**src/rtl/peak_report_pkg.sv**
```systemverilog
// Shared constants and state encoding for the peak-report sequencer.
package peak_report_pkg;

  localparam logic [7:0] CMD_CH_BASE = 8'h31;
  localparam logic [7:0] CMD_ALL     = 8'h41;
  localparam int         ACK_TIMEOUT = 1024;
  localparam int         NUM_CH      = 4;
  localparam int         TO_WIDTH    = $clog2(ACK_TIMEOUT);

  typedef enum logic [2:0] {
    IDLE,
    SELECT,
    SEND_LO,
    WAIT_LO,
    SEND_HI,
    WAIT_HI
  } state_e;

  // Bytes '1'..'4' select a single channel.
  function automatic logic isChannelCmd(input logic [7:0] cmdByte);
    return (cmdByte >= CMD_CH_BASE) && (cmdByte < CMD_CH_BASE + 8'(NUM_CH));
  endfunction

endpackage

```
**src/rtl/peak_report_timeout.sv**
```systemverilog
// Loadable up-counter that flags when the UART acknowledge window has run out.
module peak_report_timeout
  import peak_report_pkg::*;
#(
  parameter int WIDTH = TO_WIDTH,
  parameter int LIMIT = ACK_TIMEOUT
) (
  input  logic             clk_i,
  input  logic             reset_b_i,
  input  logic             clear_i,
  input  logic             load_i,
  input  logic [WIDTH-1:0] load_value_i,
  input  logic             enable_i,
  output logic             expired_o
);

  logic [WIDTH-1:0] count_q;
  logic [WIDTH-1:0] count_d;

  always_comb begin
    count_d = count_q;
    if (clear_i) begin
      count_d = '0;
    end else if (load_i) begin
      count_d = load_value_i;
    end else if (enable_i) begin
      count_d = count_q + 1'b1;
    end
  end

  always_ff @(posedge clk_i) begin
    if (!reset_b_i) begin
      count_q <= '0;
    end else begin
      count_q <= count_d;
    end
  end

  assign expired_o = (count_q == WIDTH'(LIMIT - 1));

endmodule

```
**src/rtl/peak_report_ctrl.sv**
```systemverilog
// Command decoder and sequencer that streams held 16-bit peaks out of the UART,
// low byte first, one channel or all four per command.
module peak_report_ctrl
  import peak_report_pkg::*;
(
  input  logic       clk_i,
  input  logic       reset_b_i,
  input  logic [7:0] rx_data_i,
  input  logic       rx_valid_i,
  input  logic       tx_busy_i,
  output logic       tx_start_o,
  output logic [7:0] channel_sel_o,
  output logic       hold_data_sel_o,
  output logic       byte_to_send_sel_o,
  output logic       busy_o,
  output logic       cmd_error_o,
  output logic       tx_error_o
);

  state_e     state_q;
  logic [7:0] channelSel_q;
  logic       holdSel_q;
  logic       byteSel_q;
  logic       txStart_q;
  logic       busy_q;
  logic       cmdError_q;
  logic       txError_q;
  logic       allMode_q;
  logic       ackSeen_q;

  logic       sending;
  logic       waiting;
  logic       countClear;
  logic       countEnable;
  logic       ackExpired;

  assign sending     = (state_q == SEND_LO) || (state_q == SEND_HI);
  assign waiting     = (state_q == WAIT_LO) || (state_q == WAIT_HI);
  assign countClear  = sending && !tx_busy_i;
  assign countEnable = waiting && !ackSeen_q && !tx_busy_i;

  peak_report_timeout #(
    .WIDTH(TO_WIDTH),
    .LIMIT(ACK_TIMEOUT)
  ) u_timeout (
    .clk_i       (clk_i),
    .reset_b_i   (reset_b_i),
    .clear_i     (countClear),
    .load_i      (1'b0),
    .load_value_i('0),
    .enable_i    (countEnable),
    .expired_o   (ackExpired)
  );

  // WAIT states first see tx_busy rise (ackSeen_q), then wait for it to fall.
  always_ff @(posedge clk_i) begin
    if (!reset_b_i) begin
      state_q      <= IDLE;
      channelSel_q <= 8'd1;
      holdSel_q    <= 1'b0;
      byteSel_q    <= 1'b0;
      txStart_q    <= 1'b0;
      busy_q       <= 1'b0;
      cmdError_q   <= 1'b0;
      txError_q    <= 1'b0;
      allMode_q    <= 1'b0;
      ackSeen_q    <= 1'b0;
    end else begin
      txStart_q  <= 1'b0;
      cmdError_q <= 1'b0;
      txError_q  <= 1'b0;
      if (rx_valid_i && (state_q != IDLE)) begin
        cmdError_q <= 1'b1;
      end
      case (state_q)
        IDLE: begin
          holdSel_q <= 1'b0;
          if (rx_valid_i) begin
            if (isChannelCmd(rx_data_i)) begin
              channelSel_q <= rx_data_i - CMD_CH_BASE + 8'd1;
              allMode_q    <= 1'b0;
              busy_q       <= 1'b1;
              state_q      <= SELECT;
            end else if (rx_data_i == CMD_ALL) begin
              channelSel_q <= 8'd1;
              allMode_q    <= 1'b1;
              busy_q       <= 1'b1;
              state_q      <= SELECT;
            end else begin
              cmdError_q <= 1'b1;
            end
          end
        end
        SELECT: begin
          holdSel_q <= 1'b1;
          byteSel_q <= 1'b0;
          state_q   <= SEND_LO;
        end
        SEND_LO, SEND_HI: begin
          if (!tx_busy_i) begin
            txStart_q <= 1'b1;
            ackSeen_q <= 1'b0;
            state_q   <= (state_q == SEND_LO) ? WAIT_LO : WAIT_HI;
          end
        end
        WAIT_LO, WAIT_HI: begin
          if (!ackSeen_q) begin
            if (tx_busy_i) begin
              ackSeen_q <= 1'b1;
            end else if (ackExpired) begin
              txError_q <= 1'b1;
              busy_q    <= 1'b0;
              holdSel_q <= 1'b0;
              byteSel_q <= 1'b0;
              state_q   <= IDLE;
            end
          end else if (!tx_busy_i) begin
            if (state_q == WAIT_LO) begin
              byteSel_q <= 1'b1;
              state_q   <= SEND_HI;
            end else if (allMode_q && (channelSel_q < 8'(NUM_CH))) begin
              channelSel_q <= channelSel_q + 8'd1;
              holdSel_q    <= 1'b0;
              state_q      <= SELECT;
            end else begin
              busy_q    <= 1'b0;
              holdSel_q <= 1'b0;
              byteSel_q <= 1'b0;
              state_q   <= IDLE;
            end
          end
        end
        default: state_q <= IDLE;
      endcase
    end
  end

  assign tx_start_o         = txStart_q;
  assign channel_sel_o      = channelSel_q;
  assign hold_data_sel_o    = holdSel_q;
  assign byte_to_send_sel_o = byteSel_q;
  assign busy_o             = busy_q;
  assign cmd_error_o        = cmdError_q;
  assign tx_error_o         = txError_q;

endmodule
```
**config.mk**
```make
export PLATFORM = asap7
export DESIGN_NAME = peak_report_ctrl
export DESIGN_NICKNAME = d
export VERILOG_FILES = /design/src/rtl/peak_report_pkg.sv /design/src/rtl/peak_report_timeout.sv /design/src/rtl/peak_report_ctrl.sv
export SDC_FILE = /design/constraint.sdc
export NUM_CORES = 1
export LEC_CHECK = 0
export BUFFER_PORTS_ARGS = -buffer_cell BUFx2_ASAP7_75t_R
export CAP_MARGIN = 20
export CORE_AREA = 3 3 9.5 9.7
export CORNER = TC
export CTS_CLUSTER_DIAMETER = 50
export CTS_CLUSTER_SIZE = 16
export DETAILED_ROUTE_END_ITERATION = 8
export DIE_AREA = 0 0 12.5 12.7
export GPL_TIMING_DRIVEN = 0
export PLACE_DENSITY_LB_ADDON = 0.2
export SLEW_MARGIN = 10
export SYNTH_ARGS = -nofsm -noshare
export SYNTH_HDL_FRONTEND = slang
export SYNTH_SLANG_ARGS = --single-unit
```
**constraint.sdc**
```tcl
# times in ps, capacitances in fF
create_clock -name clk_i -period 421 [get_ports clk_i]
set_input_delay 21.05 -clock clk_i [delete_from_list [all_inputs] [get_ports clk_i]]
set_output_delay 21.05 -clock clk_i [all_outputs]
set_load 2 [all_outputs]
```
After elaboration in Yosys (flattened, before gate mapping)
Cells that the tools add are included.
- memory bits (writable): 0
- word-level logic and storage cells: 117
- memories: 0
- ROM bits: 0
- register bits after elaboration: 29
- bits of input ports: 12
- output and inout bits: 14
- bits in latches: 0
- bitwise operators: 2
- divide/modulo/power cells: 0
- muxes and demuxes: 50
- $mul: 0
- order comparisons: 3
- reduce and logical (&&, ||, !) cells: 29
- add/sub/neg operators: 4
- shift-type cells: 0
- equal/unequal tests: 18
- operators with widths (cell ; count):
    two-way mux 8 bit ; 7
    two-way mux 3 bit ; 10
    two-way mux 1 bit ; 27
    adder 8 x 1 -> 8 bit, second input constant ; 2
    one-hot mux 8 bit (2 select lines) ; 1
    AND reduction 7 bit ; 2
    inequality test 2 bit, second input constant ; 6
    inequality test 3 bit, second input constant ; 4
    one-hot mux 3 bit (4 select lines) ; 1
    adder 10 x 1 -> 10 bit, second input constant ; 1
    equality test 10 bit, second input constant ; 1
    equality test 8 x 7 -> 1 bit, second input constant ; 1
    >= comparator 8 x 6 -> 1 bit, second input constant ; 1
    < comparator 8 x 3 -> 1 bit, second input constant ; 1
    < comparator 8 x 6 -> 1 bit, second input constant ; 1
    AND reduction 4 bit ; 2
    nonzero test 2 bit ; 4
    subtractor 8 x 6 -> 8 bit, second input constant ; 1
    equality test 3 x 2 -> 1 bit, second input constant ; 2
    equality test 3 bit, second input constant ; 2
    logical AND 1 bit ; 6
    one-hot mux 1 bit (2 select lines) ; 3
    nonzero test 3 bit ; 2
    OR reduction 2 bit ; 3
    other kinds (11) ; 15

Longest topological paths before layout
Gate-level depths: netlist (run 1).
- depth after elaboration: 7
- depth in mapped cells: 8
- depth with buffers taken out: 6

Cells and area by module
A second synthesis (run 1) with hierarchy kept.
- cells, all modules: 221
- area total of the unflattened synthesis: 26.579 µm²
- by module, submodules not included (module ; times used ; sequential area each (µm²) ; cells each ; area an instance (µm²)):
    peak_report_ctrl ; 1 ; 5.540 ; 144 ; 17.365
    peak_report_timeout ; 1 ; 2.916 ; 77 ; 9.215

Least setup slack after synthesis (run 1)
OpenSTA, ideal clock, no wires.
- kind: register to register
- start point: register state_q[1]
- end point: register u_timeout.count_q[7]
- arrival time: 313.5 ps
- setup slack: 90.2 ps
- cell stages (with the launch flop): 8
- buffers on the path: 1
- cell sequence: DFFHQNx1 BUFx3 XNOR2x2 OR5x1 OR4x1 OR3x1 XOR2x2 AND2x2
- cells in the longest elaborated chain, start to end: 4
- elaborated cells between the ends (all ways): 10
- classes of those cells: eq/ne: 4; reduce/logical: 6
- ends and longest elaborated chain (element ; RTL line ; RTL):
    from (decl) ; peak_report_ctrl.sv:20 ; state_e state_q;
    from (signal assigned) ; peak_report_ctrl.sv:103 ; state_q <= (state_q == SEND_LO) ? WAIT_LO : WAIT_HI;
    equality test 3 x 2 -> 1 bit, or another cell as far along ; peak_report_ctrl.sv:37 ; assign sending = (state_q == SEND_LO) || (state_q == SEND_HI);
    logical OR 1 bit (on tied branches) ; peak_report_ctrl.sv:37, peak_report_ctrl.sv:38 ;
    logical AND 1 bit (on tied branches) ; peak_report_ctrl.sv:39, peak_report_ctrl.sv:40 ;
    OR reduction 2 bit (no source line) / logical AND 1 bit (equally long branches) ; - ;
    to (signal assigned) ; peak_report_timeout.sv:35 ; count_q <= count_d;
    to (decl) ; peak_report_timeout.sv:17 ; logic [WIDTH-1:0] count_q;
Parallel ways exist; a longest one is shown, timed or not.
A chain may end at the register's enable or synchronous reset.

Worst setup path after layout (run 1)
Ends and elaborated chain as after synthesis.

==> run_results.csv, run 1 <==
group,metric,value,unit
outcome,status,"finished, final reports clean",
worst_setup_path,worstSetupPathType,"reg2reg",
synth,netlist.area_leader.share,36.6,%
worst_setup_path,required,462,ps
synth,yosys-top-cells-area,"DFFHQNx1, AND2x2, INVx1",
detailed_routing,drtAntennaViolNets,0,
synth,syn_avg_cell_area,0.122,µm²
worst_setup_path,end_kind,"flip-flop",
placement,gp_congestion,0.512,
sta,post-route-period-util,82.1,%
detailed_routing,first_pass_iters,3,
cts,postCtsHoldBufs,1,
synth,yosys.area.top_type,"DFFHQNx1",
global_routing,grt_pass1_wl,742,µm
die,start_util,57.8,%
cells_and_area,n_antenna_cell,0,
power,p_leak,26.6,nW
detailed_routing,wl_m4,44,µm
cts,cts_tree,"done",
worst_hold_path,hold_class,"in2reg",
synth,ys_types,29,
die,die_h,12.7,µm
detailed_routing,first_iter_violations,77,
sta,rsz0062_at_grt,"no",
detailed_routing,totalWireLength,465,µm
detailed_routing,drcViolationCount,0,
worst_setup_path,arrival,387,ps
placement,pre_cts_ws,75.1,ps
synth,synthesis.area,23.1,µm²
cts,cts_setup_buffers,0,
power,ir_drop,2230,µV
detailed_routing,routed_via_density,6.36,
detailed_routing,vias,1711,
sta,relSlewSlack,79.9,%
power,powerDensity,5740,mW/mm²
synth,ys_top_cells_by_count,"DFFHQNx1, INVx1, AND2x2",
cts,root_buffer,"BUFx2",
cells_and_area,syn2layout_area_growth,17.7,%
cts,path_clk_slew,27,ps
sta,fin_worst_skew,4.55,ps
cts,numClockSinks,29,
sta,hold_viol_final,0,
sta,setup_viol,0,
worst_setup_path,cpLargestDelayFamily,"simple AND/OR/NAND/NOR gates",
die,coreArea,39.9,µm²
synth,yosysMostFrequentCell,"DFFHQNx1",
synth,synthCells,189,
cts,ctsResizeCount,0,
placement,port_buffers,25,
sta,postLayoutSetupSlackWorst,75.3,ps
synth,synthArstFlopShare,0,%
worst_setup_path,slowest_delay,66,ps
worst_setup_path,cp-start-kind,"flip-flop",
global_routing,grtUsagem2,7.85,%
cells_and_area,num-nets-final,234,
die,rows,23,
synth,syn-num-nets,201,
sta,clock.fmax,2890,MHz
detailed_routing,wl_per_cell,1.73,µm
global_routing,use_m3,6.67,%
synth,synthFlopType,"DFFHQNx1",
die,die_x,12.5,µm
global_routing,gr-total-overflow,0,
worst_setup_path,crit_chain,"BUFx3, XNOR2x2, OR5x1, OR4x1, OR3x1, XOR2x2, AND2x2",
run,drv_cap,0,
cts,cts_made_buffers,5,
die,ioPinCount,26,
detailed_routing,wl_m2,188,µm
sta,worst_slew_pin_slew,64.2,ps
global_routing,use_m4,1.71,%
synth,ys.warnings.count,1,
global_routing,grt_usage,3.58,%
synth,yosysSeqAreaShare,36.6,%
cells_and_area,drive_gt1_share,39.0,%
global_routing,busiest_layer,"M2",
cts,clock_latency,50,ps
die,die_area,159,µm²
detailed_routing,wl_m3,213,µm
worst_setup_path,cp_slowest_cell,"OR5x1",
sta,fin_setup_tns,0,ps
synth,ys_seq_elements,29,
worst_setup_path,critPathBufInv,1,
placement,dp_hpwl,376,µm
sta,min_period,346,ps
cts,h-tree-depth,2,
global_routing,grt_max_degree,11,
sta,drv_slew,0,
global_routing,grt_pass1_vias,1582,
cts,clockBufferDepth,2,
worst_setup_path,worstPathMaxFanout,8,
[state kept, by name (all words and copies together) (netlist names)]
register / cells
u_timeout.count_q: 10
tx_error_o: 1
channel_sel_o: 8
busy_o: 1
allMode_q: 1
byte_to_send_sel_o: 1
hold_data_sel_o: 1
cmd_error_o: 1
tx_start_o: 1
ackSeen_q: 1
state_q: 3
[through the flow]
| stage | std cells | area, µm² | hold slack (ps) | total power [mW] | util (%) |
|---|---|---|---|---|---|
| final | 269 | 27.2 | 9.31 | 0.156 | 68.1 |
| after global routing | 269 | 27.2 | 7.16 | 0.161 | 68.1 |
| after CTS | 269 | 27.2 | 7.96 | 0.157 | 68.1 |
| after detailed placement | 260 | 26.2 | 54.1 | 0.0973 | 65.8 |
| after global placement | 260 | 26.2 | 52.6 | 0.0972 | 65.8 |
| after floorplan | 189 | 23.1 | 28.3 | 0.0931 | - |
[layout make-up]
cell class / instances / area (µm²)
Tap cell: 46 / 1.34
Fill cell: 234 / 12.7
Multi-Input combinational cell: 126 / 12.8
Timing Repair Buffer: 26 / 1.90
Sequential cell: 29 / 8.46
Clock buffer: 8 / 0.846
Buffer: 7 / 0.598
Inverter: 27 / 1.18
[report_power, final]
group	internal [mW]	switching, mW	leakage [nW]
Clock	0.0341	0.0279	1.02
Sequential	0.0816	0.000307	6.34
Combinational	0.00541	0.00651	19.2
[worst register-to-register path: cells and delay by family, from the launching register on]
| family | cells | stage delay, ps |
|---|---|---|
| buffers and inverters | 1 | 27 |
| XOR/XNOR | 2 | 82 |
| flip-flops | 1 | 53 |
| AND/OR/NAND/NOR | 4 | 175 |
[metal layers]
metal / share of wire [%] / vias to the layer above
M6: 0 / 0
M7: 0 / -
M4: 9.5 / 17
M5: 3.9 / 0
M3: 46 / 77
M2: 40 / 905
M1: - / 712
[kinds of logic (layout without fill, tap and decap cells)]
family                 Yosys count  after routing  share of synthesized area, %
buffers and inverters           34             68                          7.71
flip-flops                      29             29                          36.6
XOR/XNOR                         7              7                          4.86
AO/OA/AOI/OAI                   37             37                          17.7
AND/OR/NAND/NOR                 82             82                          33.1
[cell usage in the layout, fill, tap and decap left out, types with 9 or more instances in the layout]
| cell type | n |
|---|---|
| BUFx2 | 37 |
| DFFHQNx1 | 29 |
| INVx1 | 27 |
| AND2x2 | 15 |
| OR3x1 | 13 |
| AND3x1 | 11 |
| NOR2x1 | 10 |
| OA21x2 | 9 |
| AO21x1 | 9 |
[final timing paths]
kind / startpoint / to / slack, ps / cells after the start
max: state_q[1] / u_timeout.count_q[7] / 75 / 7
min: reset_b_i / cmd_error_o / 9 / 3
max reg2reg: state_q[1] / u_timeout.count_q[7] / 75 / 7
min reg2reg: channel_sel_o[7] / channel_sel_o[7] / 58 / 1
(Power assumes the default switching activity.)
==> inputs of run 2 (changes only) <==
--- a/config.mk
+++ b/config.mk
@@ -7,12 +7,12 @@
 export LEC_CHECK = 0
 export BUFFER_PORTS_ARGS = -buffer_cell BUFx2_ASAP7_75t_R
 export CAP_MARGIN = 20
-export CORE_AREA = 3 3 9.5 9.7
+export CORE_AREA = 3 3 9.9 10.1
 export CORNER = TC
 export CTS_CLUSTER_DIAMETER = 50
 export CTS_CLUSTER_SIZE = 16
 export DETAILED_ROUTE_END_ITERATION = 8
-export DIE_AREA = 0 0 12.5 12.7
+export DIE_AREA = 0 0 12.9 13.1
 export GPL_TIMING_DRIVEN = 0
 export PLACE_DENSITY_LB_ADDON = 0.2
 export SLEW_MARGIN = 10
==> constraint.sdc (replaced) <==
# times in ps, capacitances in fF
create_clock -name clk_i -period 283 [get_ports clk_i]
set_input_delay 14.15 -clock clk_i [delete_from_list [all_inputs] [get_ports clk_i]]
set_output_delay 14.15 -clock clk_i [all_outputs]
set_load 2 [all_outputs]
==> run 2 against run 1 <==
The run now ends with setup timing unresolved. Flip-flop and latch count unchanged. Clock power grew 72%. Hold slack got worse by 1.1 ps. Count of clock-buffer cells in the layout decreased by 1. Sequential power rose by 49%. Setup slack got worse by 110 ps.
==> run_results.csv, run 2 (synthesis gave the netlist of run 1 again) <==
group,metric,value,unit
worst_setup_path,arrival,356,ps
cells_and_area,syn2layout_area_growth,34.2,%
sta,min_period,315,ps
power,sw_frac_of_total,22.9,%
placement,pre_cts_ws,-58.7,ps
cells_and_area,largest_reg_flops,10,
cts,root_buffer,"BUFx2",
worst_setup_path,slowest_delay,60,ps
sta,post-route-period-util,111,%
detailed_routing,routed_via_density,6.20,
sta,hold_viol_final,0,
sta,postLayoutSetupSlackWorst,-31.7,ps
cells_and_area,n_antenna_cell,0,
global_routing,grt_pass1_wl,791,µm
cts,h-tree-depth,2,
sta,drv_slew,0,
worst_setup_path,end_kind,"flip-flop",
cells_and_area,fillers,251,
global_routing,use_m4,1.46,%
die,die_x,12.9,µm
sta,fin_worst_skew,5.48,ps
worst_hold_path,hold_class,"in2reg",
detailed_routing,first_pass_iters,4,
detailed_routing,first_iter_violations,50,
worst_setup_path,required,324,ps
worst_setup_path,cpLargestDelayFamily,"simple AND/OR/NAND/NOR gates",
worst_setup_path,worstSetupPathType,"reg2reg",
cts,clockBufferDepth,2,
cts,clock_latency,52,ps
cells_and_area,fin_area,31.0,µm²
sta,rsz0062_at_grt,"yes",
detailed_routing,totalWireLength,507,µm
sta,setup_viol,16,
worst_setup_path,cp-start-kind,"flip-flop",
power,ir_drop,2250,µV
die,start_util,49.9,%
power,p_int,0.192,mW
die,rows,25,
run,drv_cap,0,
cts,numClockSinks,29,
global_routing,grtUsagem2,7.08,%
worst_setup_path,cp_slowest_cell,"OR5x1",
power,pwr-share-comb,8.2,%
placement,gp_congestion,0.520,
cts,cts_tree,"done",
cts,cts_made_buffers,5,
outcome,status,"complete, but fails checks",
global_routing,busiest_layer,"M3",
die,die_h,13.1,µm
placement,dp_hpwl,371,µm
die,die_area,169,µm²
power,powerDensity,8060,mW/mm²
placement,port_buffers,25,
die,ioPinCount,26,
global_routing,grt_usage,3.64,%
sta,relSlewSlack,81.6,%
cells_and_area,drive_gt1_share,50.0,%
worst_setup_path,worstPathMaxFanout,5,
global_routing,gr-total-overflow,0,
cells_and_area,fin_util,66.9,%
power,power_switching,0.0573,mW
power,p_clk_share,42.9,%
cells_and_area,mostFrequentLayoutCells,"BUFx2, DFFHQNx1, INVx1",
worst_setup_path,reg2regPathDepth,7,
cells_and_area,multi_input_area,13.3,µm²
die,coreArea,46.3,µm²
detailed_routing,vias,1885,
sta,clock.fmax,3180,MHz
worst_setup_path,cp.depth,7,
placement,place_area,26.6,µm²
cells_and_area,final_common_cell,"BUFx2",
global_routing,grt_max_degree,11,
worst_hold_path,hold_depth,4,
cells_and_area,top_register,"u_timeout.count_q",
global_routing,use_m3,7.66,%
cells_and_area,num-nets-final,265,
worst_setup_path,crit_chain,"BUFx3, XNOR2x2, OR5x1, OR4x1, OR3x1, XOR2x2, AND2x2",
detailed_routing,drtAntennaViolNets,0,
cts,path_clk_slew,31,ps
detailed_routing,drcViolationCount,0,
power,post-layout-total-power,0.250,mW
power,p_leak,34.8,nW
cells_and_area,register_area,8.47,µm²
worst_setup_path,critPathBufInv,1,
outcome,violations,"setup timing",
power,seqPwrFrac,48.8,%
detailed_routing,wl_per_cell,1.67,µm
global_routing,grt_pass1_vias,1733,
sta,worst_slew_pin_slew,58.9,ps
-- run 2: worst register-to-register path: cells and delay by family (launching register included) --
kind,cells,stage delay [ps]
xor+xnor,2,73
buf+inv,1,23
simple gates,4,154
flops,1,54
-- run 2: final timing paths --
kind,from,endpoint,slack [ps]
min,rx_data_i[0],channel_sel_o[0],8
max reg2reg,state_q[1],u_timeout.count_q[7],-32
min reg2reg,channel_sel_o[6],channel_sel_o[6],60
max,state_q[1],u_timeout.count_q[7],-32
-- run 2: layout make-up --
class	instances	area share (%)
flip-flops and latches	29	27.4
clock buffers	7	2.97
clock inverters	1	0.235
repair buffers	58	16.1
well taps	50	4.71
plain buffers	6	1.74
multi-input cells	126	43.0
inverters	27	3.91
-- run 2: repair_timing --
item                                    4_1_cts  5_1_grt
hold buffers                                  3        2
resized for setup                             2       13
endpoints found under the hold margin         2        2
endpoints found under the setup margin       15       18
pin swaps                                     8       14
setup buffers                                13       15
-- run 2: stage by stage --
step	TNS, ps	instances	hold WS (ps)
3_5_place_dp	-347	264	47.4
3_3_place_gp	-329	264	46.6
6_report	-230	304	8.20
2_1_floorplan	-128	189	21.4
4_1_cts	-205	288	0.479
5_1_grt	-343	304	7.86
-- run 2: power by group through the flow --
| stage | sequential, mW | clock (mW) | combinational (mW) |
|---|---|---|---|
| 2_1_floorplan | 0.127 | 0 | 0.0113 |
| 6_report | 0.122 | 0.107 | 0.0206 |
| 4_1_cts | 0.122 | 0.107 | 0.0189 |
| 3_3_place_gp | 0.127 | 0 | 0.0173 |
| 5_1_grt | 0.122 | 0.112 | 0.0217 |
| 3_5_place_dp | 0.127 | 0 | 0.0175 |
-- run 2: metal layers --
metal  vias up  wire length [µm]
M7           -                 0
M6           0                 0
M5           0                13
M4          22                41
M3          82               267
M2        1007               185
M1         774                 -
